[src/rtl/uart_tx_serializer_if.sv]
// Byte handshake from the UART store path into the TX serializer.
// The producer holds tx_valid/tx_data until tx_ready; a transfer is tx_valid & tx_ready.
interface uart_tx_serializer_if #(
  parameter int DATA_BITS = 8
);
  logic [DATA_BITS-1:0] tx_data;
  logic                 tx_valid;
  logic                 tx_ready;

  modport master (output tx_data, output tx_valid, input tx_ready);
  modport slave  (input tx_data, input tx_valid, output tx_ready);
endinterface

[src/rtl/uart_tx_serializer.sv]
// UART TX serializer: the start bit appears at the first baud tick after acceptance; every tx edge lands one cycle after a tick.
// tx_ready is high only in IDLE, so one byte is held per frame and the producer waits out the frame.
module uart_tx_serializer #(
  parameter int DATA_BITS  = 8,
  parameter int PARITY_EN  = 0,
  parameter int PARITY_ODD = 0,
  parameter int STOP_BITS  = 1
) (
  input  logic                    clock_in,
  input  logic                    rst,
  input  logic                    baud_clk,
  uart_tx_serializer_if.slave     bus,
  output logic                    tx,
  output logic                    busy,
  output logic                    tx_done
);

  localparam int CW = (DATA_BITS > 1) ? $clog2(DATA_BITS) : 1;

  typedef enum logic [2:0] {
    S_IDLE,
    S_SYNC,
    S_START,
    S_DATA,
    S_PARITY,
    S_STOP
  } state_t;

  state_t               state_q;
  logic [DATA_BITS-1:0] shift_q;
  logic [CW-1:0]        bit_cnt_q;
  logic                 stop_cnt_q;
  logic                 parity_q;
  logic                 baud_clk_q;
  logic                 tx_q;
  logic                 busy_q;
  logic                 done_q;
  logic                 ready_q;
  logic                 baud_tick_d;

  // baud_clk shares clock_in's domain, so a one-register edge detector is enough.
  assign baud_tick_d = baud_clk & ~baud_clk_q;

  always_ff @(posedge clock_in or posedge rst) begin
    if (rst) begin
      state_q    <= S_IDLE;
      shift_q    <= '0;
      bit_cnt_q  <= '0;
      stop_cnt_q <= 1'b0;
      parity_q   <= 1'b0;
      baud_clk_q <= 1'b0;
      tx_q       <= 1'b1;
      busy_q     <= 1'b0;
      done_q     <= 1'b0;
      ready_q    <= 1'b1;
    end else begin
      baud_clk_q <= baud_clk;
      done_q     <= 1'b0;
      case (state_q)
        S_IDLE: begin
          tx_q <= 1'b1;
          if (bus.tx_valid && ready_q) begin
            shift_q  <= bus.tx_data;
            parity_q <= (^bus.tx_data) ^ 1'(PARITY_ODD);
            state_q  <= S_SYNC;
            busy_q   <= 1'b1;
            ready_q  <= 1'b0;
          end
        end
        S_SYNC: begin
          if (baud_tick_d) begin
            tx_q    <= 1'b0;
            state_q <= S_START;
          end
        end
        S_START: begin
          if (baud_tick_d) begin
            tx_q      <= shift_q[0];
            shift_q   <= shift_q >> 1;
            bit_cnt_q <= '0;
            state_q   <= S_DATA;
          end
        end
        S_DATA: begin
          if (baud_tick_d) begin
            if (bit_cnt_q == CW'(DATA_BITS - 1)) begin
              stop_cnt_q <= 1'b0;
              if (PARITY_EN != 0) begin
                tx_q    <= parity_q;
                state_q <= S_PARITY;
              end else begin
                tx_q    <= 1'b1;
                state_q <= S_STOP;
              end
            end else begin
              tx_q      <= shift_q[0];
              shift_q   <= shift_q >> 1;
              bit_cnt_q <= bit_cnt_q + CW'(1);
            end
          end
        end
        S_PARITY: begin
          if (baud_tick_d) begin
            tx_q       <= 1'b1;
            stop_cnt_q <= 1'b0;
            state_q    <= S_STOP;
          end
        end
        S_STOP: begin
          if (baud_tick_d) begin
            if (stop_cnt_q == 1'(STOP_BITS - 1)) begin
              state_q <= S_IDLE;
              done_q  <= 1'b1;
              busy_q  <= 1'b0;
              ready_q <= 1'b1;
            end else begin
              stop_cnt_q <= 1'b1;
            end
          end
        end
        default: begin
          state_q <= S_IDLE;
          tx_q    <= 1'b1;
          busy_q  <= 1'b0;
          ready_q <= 1'b1;
        end
      endcase
    end
  end

  assign bus.tx_ready = ready_q;
  assign tx           = tx_q;
  assign busy         = busy_q;
  assign tx_done      = done_q;

endmodule

[src/flat_wrapper.sv]
// flat-port wrapper written by rule: the top's interface ports become plain ports
module uart_tx_serializer_flat 
#(
  parameter int DATA_BITS  = 8,
  parameter int PARITY_EN  = 0,
  parameter int PARITY_ODD = 0,
  parameter int STOP_BITS  = 1
)
  (clock_in, rst, baud_clk, tx, busy, tx_done, bus_tx_data, bus_tx_valid, bus_tx_ready);
  uart_tx_serializer_if #(.DATA_BITS(DATA_BITS)) bus_i ();
  input  logic clock_in;
  input  logic rst;
  input  logic baud_clk;
  output logic tx;
  output logic busy;
  output logic tx_done;
  input wire logic [$bits(bus_i.tx_data)-1:0] bus_tx_data;
  input wire logic [$bits(bus_i.tx_valid)-1:0] bus_tx_valid;
  output wire logic [$bits(bus_i.tx_ready)-1:0] bus_tx_ready;
  assign bus_i.tx_data = bus_tx_data;
  assign bus_i.tx_valid = bus_tx_valid;
  assign bus_tx_ready = bus_i.tx_ready;
  uart_tx_serializer #(.DATA_BITS(DATA_BITS), .PARITY_EN(PARITY_EN), .PARITY_ODD(PARITY_ODD), .STOP_BITS(STOP_BITS)) u_core (.clock_in(clock_in), .rst(rst), .baud_clk(baud_clk), .bus(bus_i), .tx(tx), .busy(busy), .tx_done(tx_done));
endmodule
[config.mk]
export PLATFORM = ihp-sg13g2
export DESIGN_NAME = uart_tx_serializer_flat
export DESIGN_NICKNAME = d
export VERILOG_FILES = /design/src/rtl/uart_tx_serializer_if.sv /design/src/rtl/uart_tx_serializer.sv /design/src/flat_wrapper.sv
export SDC_FILE = /design/constraint.sdc
export NUM_CORES = 1
export LEC_CHECK = 0
export BUFFER_PORTS_ARGS = -buffer_cell sg13g2_buf_2
export CORE_AREA = 18 18 81 84
export DETAILED_ROUTE_END_ITERATION = 8
export DIE_AREA = 0 0 99 102
export PLACE_DENSITY = 0.69
export SLEW_MARGIN = 20
export SYNTH_ARGS = -nofsm -noshare
export SYNTH_HDL_FRONTEND = slang
export SYNTH_SLANG_ARGS = --single-unit
export TNS_END_PERCENT = 100
[constraint.sdc]
create_clock -name clock_in -period 2.65 [get_ports clock_in]
set_input_delay 0.265 -clock clock_in [delete_from_list [all_inputs] [get_ports clock_in]]
set_output_delay 0.265 -clock clock_in [all_outputs]
set_load 0.1 [all_outputs]
Word-level counts from Yosys, hierarchy flattened
Index checks and enable logic that the tools add are counted.
Widths: inputs -> output; s select.

cells by class
  shift-type cells = 0
  bitwise operators = 4
  muxes and demuxes = 40
  reductions and logical operators = 12
  divide/modulo/power cells = 0
  magnitude comparators = 0
  multipliers = 0
  equality and inequality tests = 15
  add/subtract/negate cells = 1

operators with widths
  kind                 count
  $mux 3               11
  $mux 8               4
  $pmux 8 s3           1
  $mux 1               18
  $pmux 3 s6           1
  $reduce_and 5->1     3
  $ne 2x1->1 const B   7
  $eq 3x3->1 const B   3
  $pmux 1 s3           3
  $reduce_and 4->1     2
  $reduce_and 8->1     1
  $eq 3x2->1 const B   2
  $pmux 3 s2           1
  $reduce_bool 3->1    2
  $pmux 1 s5           1
  $ne 2x2->1 const B   2
  $reduce_or 4->1      1
  $add 3x1->3 const B  1
  $eq 3x1->1 const B   1
  $logic_not 3->1      1
  $not 1->1            3
  $reduce_bool 2->1    1
  $and 1x1->1          1
  $logic_and 1x1->1    1

storage, ports and cells
  RAM bits = 0
  input port bits = 12
  ROM bits = 0
  output and inout bits = 4
  latch bits = 0
  memories = 0
  register bits after elaboration = 20

Longest topological paths before layout
Gate-level depths: netlist of run 1.

  depth after elaboration = 4
  mapped depth = 6

Least setup slack after synthesis of run 1
OpenSTA, ideal clock, no wires.

  path type = register to register
  from = register u_core.ready_q (netlist: u_core.bus.tx_ready)
  to = register u_core.ready_q (netlist: u_core.bus.tx_ready)
  stages on the path, launching flop included = 5
  clock period less this slack = 0.904 ns
  slack = 1.746 ns
  data required time = 2.531 ns
  data arrival time = 0.785 ns
  path buffers = 0
  cell sequence = dfrbpq_1 inv_1 o21ai_1 and2_1 a21o_1

on the way
  word-level cells in the longest chain between the ends = 3

ends and longest elaborated chain
  item                               line                       source
  start: declaration                 uart_tx_serializer.sv:38   logic ready_q;
  start signal: assignment           uart_tx_serializer.sv:55   ready_q <= 1'b1;
  start signal: assignment           uart_tx_serializer.sv:67   ready_q <= 1'b0;
  start signal: assignment           uart_tx_serializer.sv:115  ready_q <= 1'b1;
  $logic_and 1x1->1                  uart_tx_serializer.sv:62   if (bus.tx_valid && ready_q) begin
  $ne 2x1->1 (no source line)        --
  $reduce_and 4->1 (no source line)  --

No other way between the ends.
A chain may end at the register's enable or synchronous reset.

Final worst setup path of run 1
  from = register u_core.state_q[0]
  to = register u_core.shift_q[7]

on the way
  word-level cells in the longest chain between the ends = 3

ends and longest elaborated chain
  item                                                  line                      source
  start: declaration                                    uart_tx_serializer.sv:29  state_t state_q;
  start signal: assignment                              uart_tx_serializer.sv:46  state_q <= S_IDLE;
  start signal: assignment                              uart_tx_serializer.sv:65  state_q <= S_SYNC;
  start signal: assignment                              uart_tx_serializer.sv:73  state_q <= S_START;
  $eq 3x2->1 / $logic_not 3->1 (equally long branches)  uart_tx_serializer.sv:59  case (state_q)
  $ne 2x1->1 (no source line) (tied with other cells)   --
  $reduce_and 5->1 (no source line)                     --
  end signal: assignment                                uart_tx_serializer.sv:63  shift_q <= bus.tx_data;
  end signal: assignment                                uart_tx_serializer.sv:79  shift_q <= shift_q >> 1;
  end signal: assignment                                uart_tx_serializer.sv:97  shift_q <= shift_q >> 1;
  end: declaration                                      uart_tx_serializer.sv:30  logic [DATA_BITS-1:0] shift_q;

Several ways; a longest one is shown, not always the timed one.

==> impl_metrics.csv, run 1 <==
group,metric,value,unit
floorplan,die_area,10100,sq um
global_routing,grt_start_max_net_pins,9,
cts,clkSinkCount,19,
final_layout,syn_to_final_growth,8.60,%
logic_synthesis,synth_common_cells,"19 x dfrbpq_1, 13 x inv_1, 13 x o21ai_1",
logic_synthesis,avgSynthCellArea,16.3,sq um
timing,setup_viol,0,
setup_path,crit_arrival,1.25,ns
placed_design,hpwl,2.24,mm
hold_path,min_path_type,"primary input to register",
floorplan,start_util,44.2,%
logic_synthesis,synth.top_cell.area_share,52.5,%
timing,max-slew-margin-rel,87.3,%
logic_synthesis,synth-compound-area-share,18.7,%
timing,skew,0.00351,ns
cts,hold_buffers,0,
floorplan,tap_cells,0,
setup_path,cp-start-kind,"register",
timing,hold_viol_final,0,
routing,wire_per_inst,22.6,um
logic_synthesis,yosys-top-cells-area,"dfrbpq_1 53%, o21ai_1 6.7%, a22oi_1 6.1%",
global_routing,grt_pass1_vias,849,
placed_design,numPortBuffers,15,
global_routing,antenna_found_initial,0,
placed_design,place.gp.congestion,0.455,
setup_path,cp_max_fo,8,
global_routing,track_usage,4.52,%
logic_synthesis,synth_ff_type,"dfrbpq_1",
logic_synthesis,synth_mux_area_share,1.02,%
routing,drt_wl_total,2.92,mm
timing,post-route-period-util,44.6,%
setup_path,path_class,"register to register",
routing,drcViolationCount,0,
timing,tightest_slew,0.318,ns
routing,vias,831,
routing,vias_per_cell,6.44,
logic_synthesis,synth_most_common_cell,"dfrbpq_1",
setup_path,cp-end-kind,"register",
timing,fmaxAchievable,846,MHz
cts,cts_inserted_buffers,5,
floorplan,die_y,102,um
floorplan,io_pins,16,
cts,h-tree-depth,2,
cts,cts_setup_buffers,0,
cts,clk_latency,0.18,ns
logic_synthesis,seq_area_frac_synth,52.5,%
run_status,status,"complete, no violations",
floorplan,die_w,99,um
placed_design,place_ws,1.45,ns
cts,cts_buffer_depth,2,
global_routing,grt_pass1_wl,5.00,mm
logic_synthesis,syn_area,1770,sq um
timing,period_minus_slack,1.18,ns
floorplan,rows,17,
final_layout,antenna_cells,0,
logic_synthesis,yosys_warnings,1,
cts,path_clk_slew,0.06,ns
timing,finalMaxSlewViolations,0,
floorplan,coreArea,4010,sq um
routing,drt_iter0_markers,62,
cts,ctsResizeCount,0,
timing,tns,0,ns
logic_synthesis,synth_top_cell_by_area,"dfrbpq_1",
setup_path,critical_path_required,2.72,ns
final_layout,drive_gt1_share,19.4,%
logic_synthesis,synth.distinct_cells,23,
timing,fanout_violations,0,
timing,setup_ws,1.47,ns
global_routing,grt_overflow_total,0,
pwr,ir_drop,3.64,mV
cts,cts_tree,"built",
cts,ctsRootBufferMaster,"buf_2",
logic_synthesis,synthXorXnorAreaFrac,0,%
final_layout,fillers,248,
routing,drtPass1Iterations,4,
logic_synthesis,synth_nets,121,
logic_synthesis,ys_ff_latch,19,
job,cap_violations,0,
logic_synthesis,synthCells,109,
routing,postRouteAntennaNets,0,
pwr,leakage,138,nW
timing,rsz0062_at_grt,"false",
final_layout,fin_nets,142,
logic_synthesis,synthSimpleGateAreaFrac,19.8,%
logic_synthesis,synth_comb_area_leader,"simple AND/OR/NAND/NOR gates",
pwr,p_per_area,510,nW/um^2
==> registers in the layout, summed over array words and instances, names as in the netlist <==
register             flops
u_core.bus.tx_ready      1
u_core.shift_q           8
u_core.state_q           3
u_core.bit_cnt_q         3
u_core.baud_clk_q        1
u_core.tx                1
u_core.busy              1
u_core.tx_done           1
==> power by group <==
group	switching, W	internal (W)
Sequential	0.0000589	0.000528
Combinational	0.000190	0.000108
Clock	0.0000586	0.0000386
Total	0.000307	0.000675
==> final timing paths <==
path	slack [ns]	from	endpoint	depth (start not counted)
hold reg to reg	0.30	u_core.shift_q[5]	u_core.shift_q[5]	2
min in group asynchronous	0.38	rst	u_core.shift_q[2]	2
max in group asynchronous	1.98	rst	u_core.shift_q[5]	3
setup reg to reg	1.47	u_core.state_q[0]	u_core.shift_q[7]	4
hold / removal	0.19	baud_clk	u_core.baud_clk_q	1
setup / recovery	1.47	u_core.state_q[0]	u_core.shift_q[7]	4
==> cell usage in the layout, fill, tap and decap left out, types with 4 or more instances in the layout <==
cell / netlist / layout
nand3_1: 6 / 6
a21o_1: 4 / 4
a21oi_1: 6 / 6
o21ai_1: 13 / 13
buf_2: 2 / 20
dfrbpq_1: 19 / 19
nand2b_1: 10 / 10
inv_1: 13 / 14
nand2_1: 4 / 4
nor3_1: 5 / 5
a22oi_1: 10 / 10
==> per-stage QoR <==
stage / hold WS [ns] / utilization [%] / area [sq um] / power, W / cells
after global placement: 0.289 / 46.7 / 1870 / 0.000877 / 123
after detailed placement: 0.282 / 46.7 / 1870 / 0.000889 / 123
final: 0.185 / 48.0 / 1930 / 0.000982 / 129
after CTS: 0.179 / 48.0 / 1930 / 0.000984 / 129
after floorplan: 0.265 / - / 1770 / 0.000833 / 109
after global routing: 0.174 / 48.0 / 1930 / 0.00104 / 129
==> cell type report <==
class	count	area, sq um	share of cell area [%]
multi-input cells	71	700	36.4
clock inverters	1	5.44	0.283
repair buffers	18	158	8.20
flip-flops and latches	19	931	48.4
clock buffers	5	45.4	2.36
inverters	15	85.3	4.43
==> layer usage <==
layer | up-vias | track usage, % | wire [um]
Metal2 | 383 | 11.5 | 1440
Metal3 | 21 | 6.99 | 1360
Metal5 | - | 0 | 0
Metal4 | 0 | 0 | 115
Metal1 | 427 | - | -
==> kinds of logic after synthesis <==
| group | Yosys count |
|---|---|
| muxes | 1 |
| DFF | 19 |
| and+or+nand+nor | 37 |
| AOI/OAI and AO/OA | 33 |
| buffers and inverters | 19 |
==> critical path, cell delays in order, from the launching register on <==
cell and delay, ns:
dfrbpq_1 0.25, nand2b_2 0.15, o21ai_1 0.15, nand3_1 0.32, a21o_1 0.19
(Power assumes the default switching activity.)
==> run 2: changes to the inputs <==
- PLACE_DENSITY: 0.69 -> 0.72
- clock period: 2.65 -> 0.9 ns (I/O delays scaled with it)
==> impl_metrics.csv, run 2 (same netlist as run 1, synthesis figures left out) <==
group,metric,value,unit
final_layout,antenna_cells,0,
routing,wire_per_inst,21.1,um
job,cap_violations,0,
timing,fmaxAchievable,1100,MHz
placed_design,numPortBuffers,15,
setup_path,path_class,"register to register",
routing,routedLengthmetal2,1.62,mm
timing,fanout_violations,0,
routing,postRouteAntennaNets,0,
setup_path,cp-start-kind,"register",
placed_design,hpwl,2.44,mm
routing,drtPass1Iterations,4,
global_routing,antenna_found_initial,0,
timing,hold_viol_final,0,
run_status,status,"complete, but fails checks",
pwr,leakage,128,nW
final_layout,top_register,"u_core.shift_q",
floorplan,die_w,99,um
placed_design,place_ws,-0.100,ns
final_layout,final_common_cell,"buf_2",
routing,vias_per_cell,6.05,
global_routing,grt_pass1_vias,905,
run_status,violations,"setup timing",
pwr,ir_drop,16.3,mV
final_layout,fin_nets,161,
routing,drt_iter0_markers,55,
floorplan,start_util,44.2,%
pwr,p_per_area,1450,nW/um^2
setup_path,slowest_delay,0.20,ns
routing,drcViolationCount,0,
routing,vias,896,
setup_path,slowest_stage,"dfrbpq_1",
setup_path,setup.worst_path.start,"u_core.bit_cnt_q[2]",
final_layout,drive_gt1_share,25.0,%
pwr,finalPower,0.00305,W
setup_path,r2r_slack,-0.008,ns
setup_path,rr_worst_depth,5,
hold_path,min-delay-start,"baud_clk",
global_routing,grt_overflow_total,0,
timing,setup_viol,1,
timing,period_minus_slack,0.908,ns
cts,cts_buffer_depth,2,
timing,post-route-period-util,101,%
floorplan,die_area,10100,sq um
timing,rsz0062_at_grt,"true",
final_layout,top_regs,"u_core.shift_q: 8 flops, u_core.bit_cnt_q: 3 flops, u_core.state_q: 3 flops",
final_layout,largest_reg_flops,8,
cts,clk_latency,0.19,ns
cts,ctsRootBufferMaster,"buf_2",
routing,wl_metal3,1.41,mm
timing,max-slew-margin-rel,91.5,%
setup_path,reg2reg_from,"u_core.bit_cnt_q[2]",
setup_path,crit_arrival,0.98,ns
timing,tightest_slew,0.214,ns
global_routing,grt_pass1_wl,5.15,mm
setup_path,path_cells,"nand4_1, a21o_1, nand3_1, buf_4, a21o_1",
final_layout,syn_to_final_growth,18.3,%
routing,drt_wl_total,3.13,mm
floorplan,io_pins,16,
floorplan,coreArea,4010,sq um
global_routing,track_usage,4.67,%
cts,h-tree-depth,2,
timing,finalMaxSlewViolations,0,
timing,setup_ws,-0.00777,ns
setup_path,critical_path_required,0.97,ns
setup_path,crit_path_end,"u_core.shift_q[7]",
timing,skew,0.00885,ns
floorplan,tap_cells,0,
final_layout,final_cell_mix,"25 x buf_2, 18 x dfrbpq_1, 15 x buf_1",
placed_design,place.gp.congestion,0.456,
cts,path_clk_slew,0.06,ns
setup_path,reg2reg_to,"u_core.shift_q[7]",
floorplan,die_y,102,um
cts,clkSinkCount,19,
setup_path,cp_max_fo,8,
cts,cts_inserted_buffers,5,
setup_path,timing.critical_path.mode_cell,"a21o_1",
cts,cts_tree,"built",
floorplan,rows,17,
routing,wl_metal4,98,um
setup_path,cp-end-kind,"register",
global_routing,grt_start_max_net_pins,9,
timing,tns,-0.00777,ns
hold_path,min_path_type,"primary input to register",
==> run 2: cell types whose count changed in the layout (fill, tap and decap cells not counted), sizes merged <==
cell	before	now
buf	23	42
==> run 2: layer usage <==
layer	vias up	global-route usage [%]	share of wire, %
Metal1	466	-	-
Metal2	406	11.5	52
Metal3	24	7.58	45
Metal4	0	0	3.1
Metal5	-	0	0
==> run 2: timing repair <==
action	CTS	global route
gates resized for setup	3	4
pin swaps	5	9
endpoints found under the setup margin	9	14
hold buffers	0	0
setup buffers	2	1
==> run 2: critical path, delay by kind of cell (launching register included) <==
kind            cells  cell delay (ns)
simple gates        2             0.22
flops               1             0.20
buf+inv             1             0.11
compound gates      2             0.25
==> run 2: power by group <==
part	switching (W)	total, W	internal (W)
Combinational	0.000665	0.00109	0.000425
Sequential	0.000106	0.00166	0.00156
Clock	0.000180	0.000294	0.000114
Total	0.000951	0.00305	0.00210
==> run 2: how the worst min path moves through the flow <==
| stage | to | slack (ns) | cells past startpoint |
|---|---|---|---|
| 6_report | u_core.baud_clk_q | 0.07 | 2 |
| 5_1_grt | u_core.baud_clk_q | 0.05 | 2 |
| 4_1_cts | u_core.baud_clk_q | 0.06 | 2 |
| 3_5_place_dp | u_core.baud_clk_q | 0.27 | 2 |
| 3_3_place_gp | u_core.baud_clk_q | 0.27 | 2 |
| 2_1_floorplan | u_core.baud_clk_q | 0.12 | 0 |
==> run 2: area by class of cell <==
cell class / instances / area, sq um
multi-input combinational: 71 / 708
clock buffer: 5 / 45.4
inverter: 15 / 87.1
timing repair buffer: 37 / 319
clock inverter: 1 / 5.44
sequential: 19 / 933
fill: 239 / 1910
==> run 2: per-stage QoR <==
stage	std cells	hold WS (ns)	util [%]	area (sq um)
floorplan	109	0.122	-	1770
global placement	139	0.269	50.0	2000
detailed placement	139	0.274	50.0	2000
CTS	147	0.0634	51.9	2080
global route	148	0.0488	52.3	2100
finish	148	0.0689	52.3	2100
==> run 3: changes to the inputs <==
--- a/constraint.sdc
+++ b/constraint.sdc
@@ -3,2 +3,2 @@
 set_output_delay 0.09 -clock clock_in [all_outputs]
-set_load 0.1 [all_outputs]
+set_load 0.01 [all_outputs]
==> impl_metrics.csv, run 3 (same netlist as run 1, synthesis figures left out) <==
group,metric,value,unit
timing,skew,0.00959,ns
global_routing,grt_pass1_vias,908,
timing,setup_viol,8,
pwr,internal-power,0.00210,W
run_status,status,"complete, but fails checks",
setup_path,cp_max_fo,8,
pwr,comb_power_share,31.6,%
cts,clkSinkCount,19,
floorplan,coreArea,4010,sq um
floorplan,start_util,44.2,%
global_routing,antenna_found_initial,0,
floorplan,die_w,99,um
final_layout,finalNonFillerCells,147,
routing,vias_per_cell,6.13,
placed_design,place.gp.congestion,0.456,
routing,drcViolationCount,0,
pwr,pwr-share-clk,10.0,%
setup_path,path_class,"register to register",
placed_design,numPortBuffers,15,
cts,h-tree-depth,2,
timing,rsz0062_at_grt,"true",
routing,drt_iter0_markers,39,
cts,cts_buffer_depth,2,
timing,hold_viol_final,0,
timing,tightest_slew,0.189,ns
floorplan,io_pins,16,
final_layout,fin_nets,160,
placed_design,place_inst,138,
hold_path,min_path_type,"primary input to register",
placed_design,hpwl,2.37,mm
final_layout,antenna_cells,0,
global_routing,grt_pass1_wl,5.28,mm
pwr,ir_drop,14.4,mV
final_layout,largest_reg_flops,8,
timing,max-slew-margin-rel,92.5,%
floorplan,rows,17,
cts,ctsRootBufferMaster,"buf_2",
floorplan,tap_cells,0,
routing,postRouteAntennaNets,0,
final_layout,syn_to_final_growth,18.4,%
final_layout,top_register,"u_core.shift_q",
placed_design,place_ws,-0.111,ns
cts,hold_buffers,0,
timing,post-route-period-util,105,%
setup_path,setup.worst_path.start,"u_core.bit_cnt_q[2]",
pwr,p_switching,0.000768,W
pwr,leakage,125,nW
global_routing,grt_overflow_total,0,
cts,clk_latency,0.19,ns
floorplan,die_y,102,um
setup_path,cp-end-kind,"register",
routing,wire_per_inst,21.3,um
setup_path,reg2reg_from,"u_core.bit_cnt_q[2]",
timing,finalMaxSlewViolations,0,
pwr,p_per_area,1370,nW/um^2
global_routing,grt_start_max_net_pins,9,
setup_path,crit_arrival,1.02,ns
global_routing,track_usage,4.78,%
hold_path,min-delay-start,"baud_clk",
timing,fmaxAchievable,1060,MHz
timing,setup_ws,-0.0461,ns
pwr,switching_share,26.7,%
final_layout,top_regs,"u_core.shift_q: 8 flops, u_core.bit_cnt_q: 3 flops, u_core.state_q: 3 flops",
floorplan,die_area,10100,sq um
timing,period_minus_slack,0.946,ns
setup_path,critical_path_required,0.98,ns
cts,cts_tree,"built",
job,cap_violations,0,
routing,drt_wl_total,3.13,mm
final_layout,final_common_cell,"buf_2",
final_layout,drive_gt1_share,25.9,%
routing,vias,901,
run_status,violations,"setup timing",
pwr,p_seq_share,58.4,%
timing,fanout_violations,0,
cts,path_clk_slew,0.06,ns
final_layout,final_cell_mix,"23 x buf_2, 16 x dfrbpq_1, 15 x buf_1",
routing,drtPass1Iterations,4,
cts,cts_inserted_buffers,5,
setup_path,cp-start-kind,"register",
[run 3: critical path, cell delays in order (launching register included)]
cell and delay (ns):
dfrbpq_1 0.20, nand4_1 0.20, a21o_1 0.16, nand3_1 0.05
buf_4 0.11, a21o_1 0.11
[run 3: metal layers]
layer | vias up | track usage (%) | routed length (um)
Metal1 | 464 | - | -
Metal3 | 18 | 7.54 | 1450
Metal4 | 0 | 0 | 52
Metal2 | 419 | 12.0 | 1630
Metal5 | - | 0 | 0
[run 3: power by group through the flow]
stage	sequential, W	clock, W	combinational [W]
5_1_grt	0.00170	0.000334	0.00103
3_3_place_gp	0.00168	0	0.000814
2_1_floorplan	0.00169	0	0.000582
3_5_place_dp	0.00168	0	0.000838
4_1_cts	0.00167	0.000300	0.000881
6_report	0.00168	0.000287	0.000908
[run 3: final cells by class]
class / count / area [sq um]
Fill cell: 254 / 1910
Sequential cell: 19 / 936
Multi-Input combinational cell: 71 / 711
Timing Repair Buffer: 36 / 316
Inverter: 15 / 85.3
Clock buffer: 5 / 45.4
Clock inverter: 1 / 5.44
[run 3: per-stage QoR]
stage	utilization (%)	hold slack, ns	setup TNS (ns)	total power, W	cell area [sq um]
after global placement	49.9	0.270	-0.416	0.00249	2000
after CTS	52.0	0.0611	0	0.00285	2090
final	52.4	0.0662	-0.149	0.00287	2100
after floorplan	-	0.122	0	0.00227	1770
after global routing	52.4	0.0483	-0.484	0.00306	2100
after detailed placement	49.9	0.274	-0.745	0.00252	2000
[run 3: path summary, 6_finish.rpt]
kind / end / slack (ns) / depth (start not counted)
worst max register to register: u_core.shift_q[7] / -0.05 / 5
max in group asynchronous: u_core.bus.tx_ready / 0.48 / 3
worst min register to register: u_core.busy / 0.31 / 2
worst min-delay path: u_core.baud_clk_q / 0.07 / 2
min in group asynchronous: u_core.shift_q[2] / 0.25 / 2
worst max-delay path: u_core.shift_q[7] / -0.05 / 5
[run 3: repair_timing]
action / in CTS / in global routing
endpoints found under the setup margin: 9 / 12
hold endpoints to repair: 0 / 0
pin swaps: 3 / 9
setup buffers: 3 / 1
cloned: 0 / 0
gates resized for setup: 4 / 5
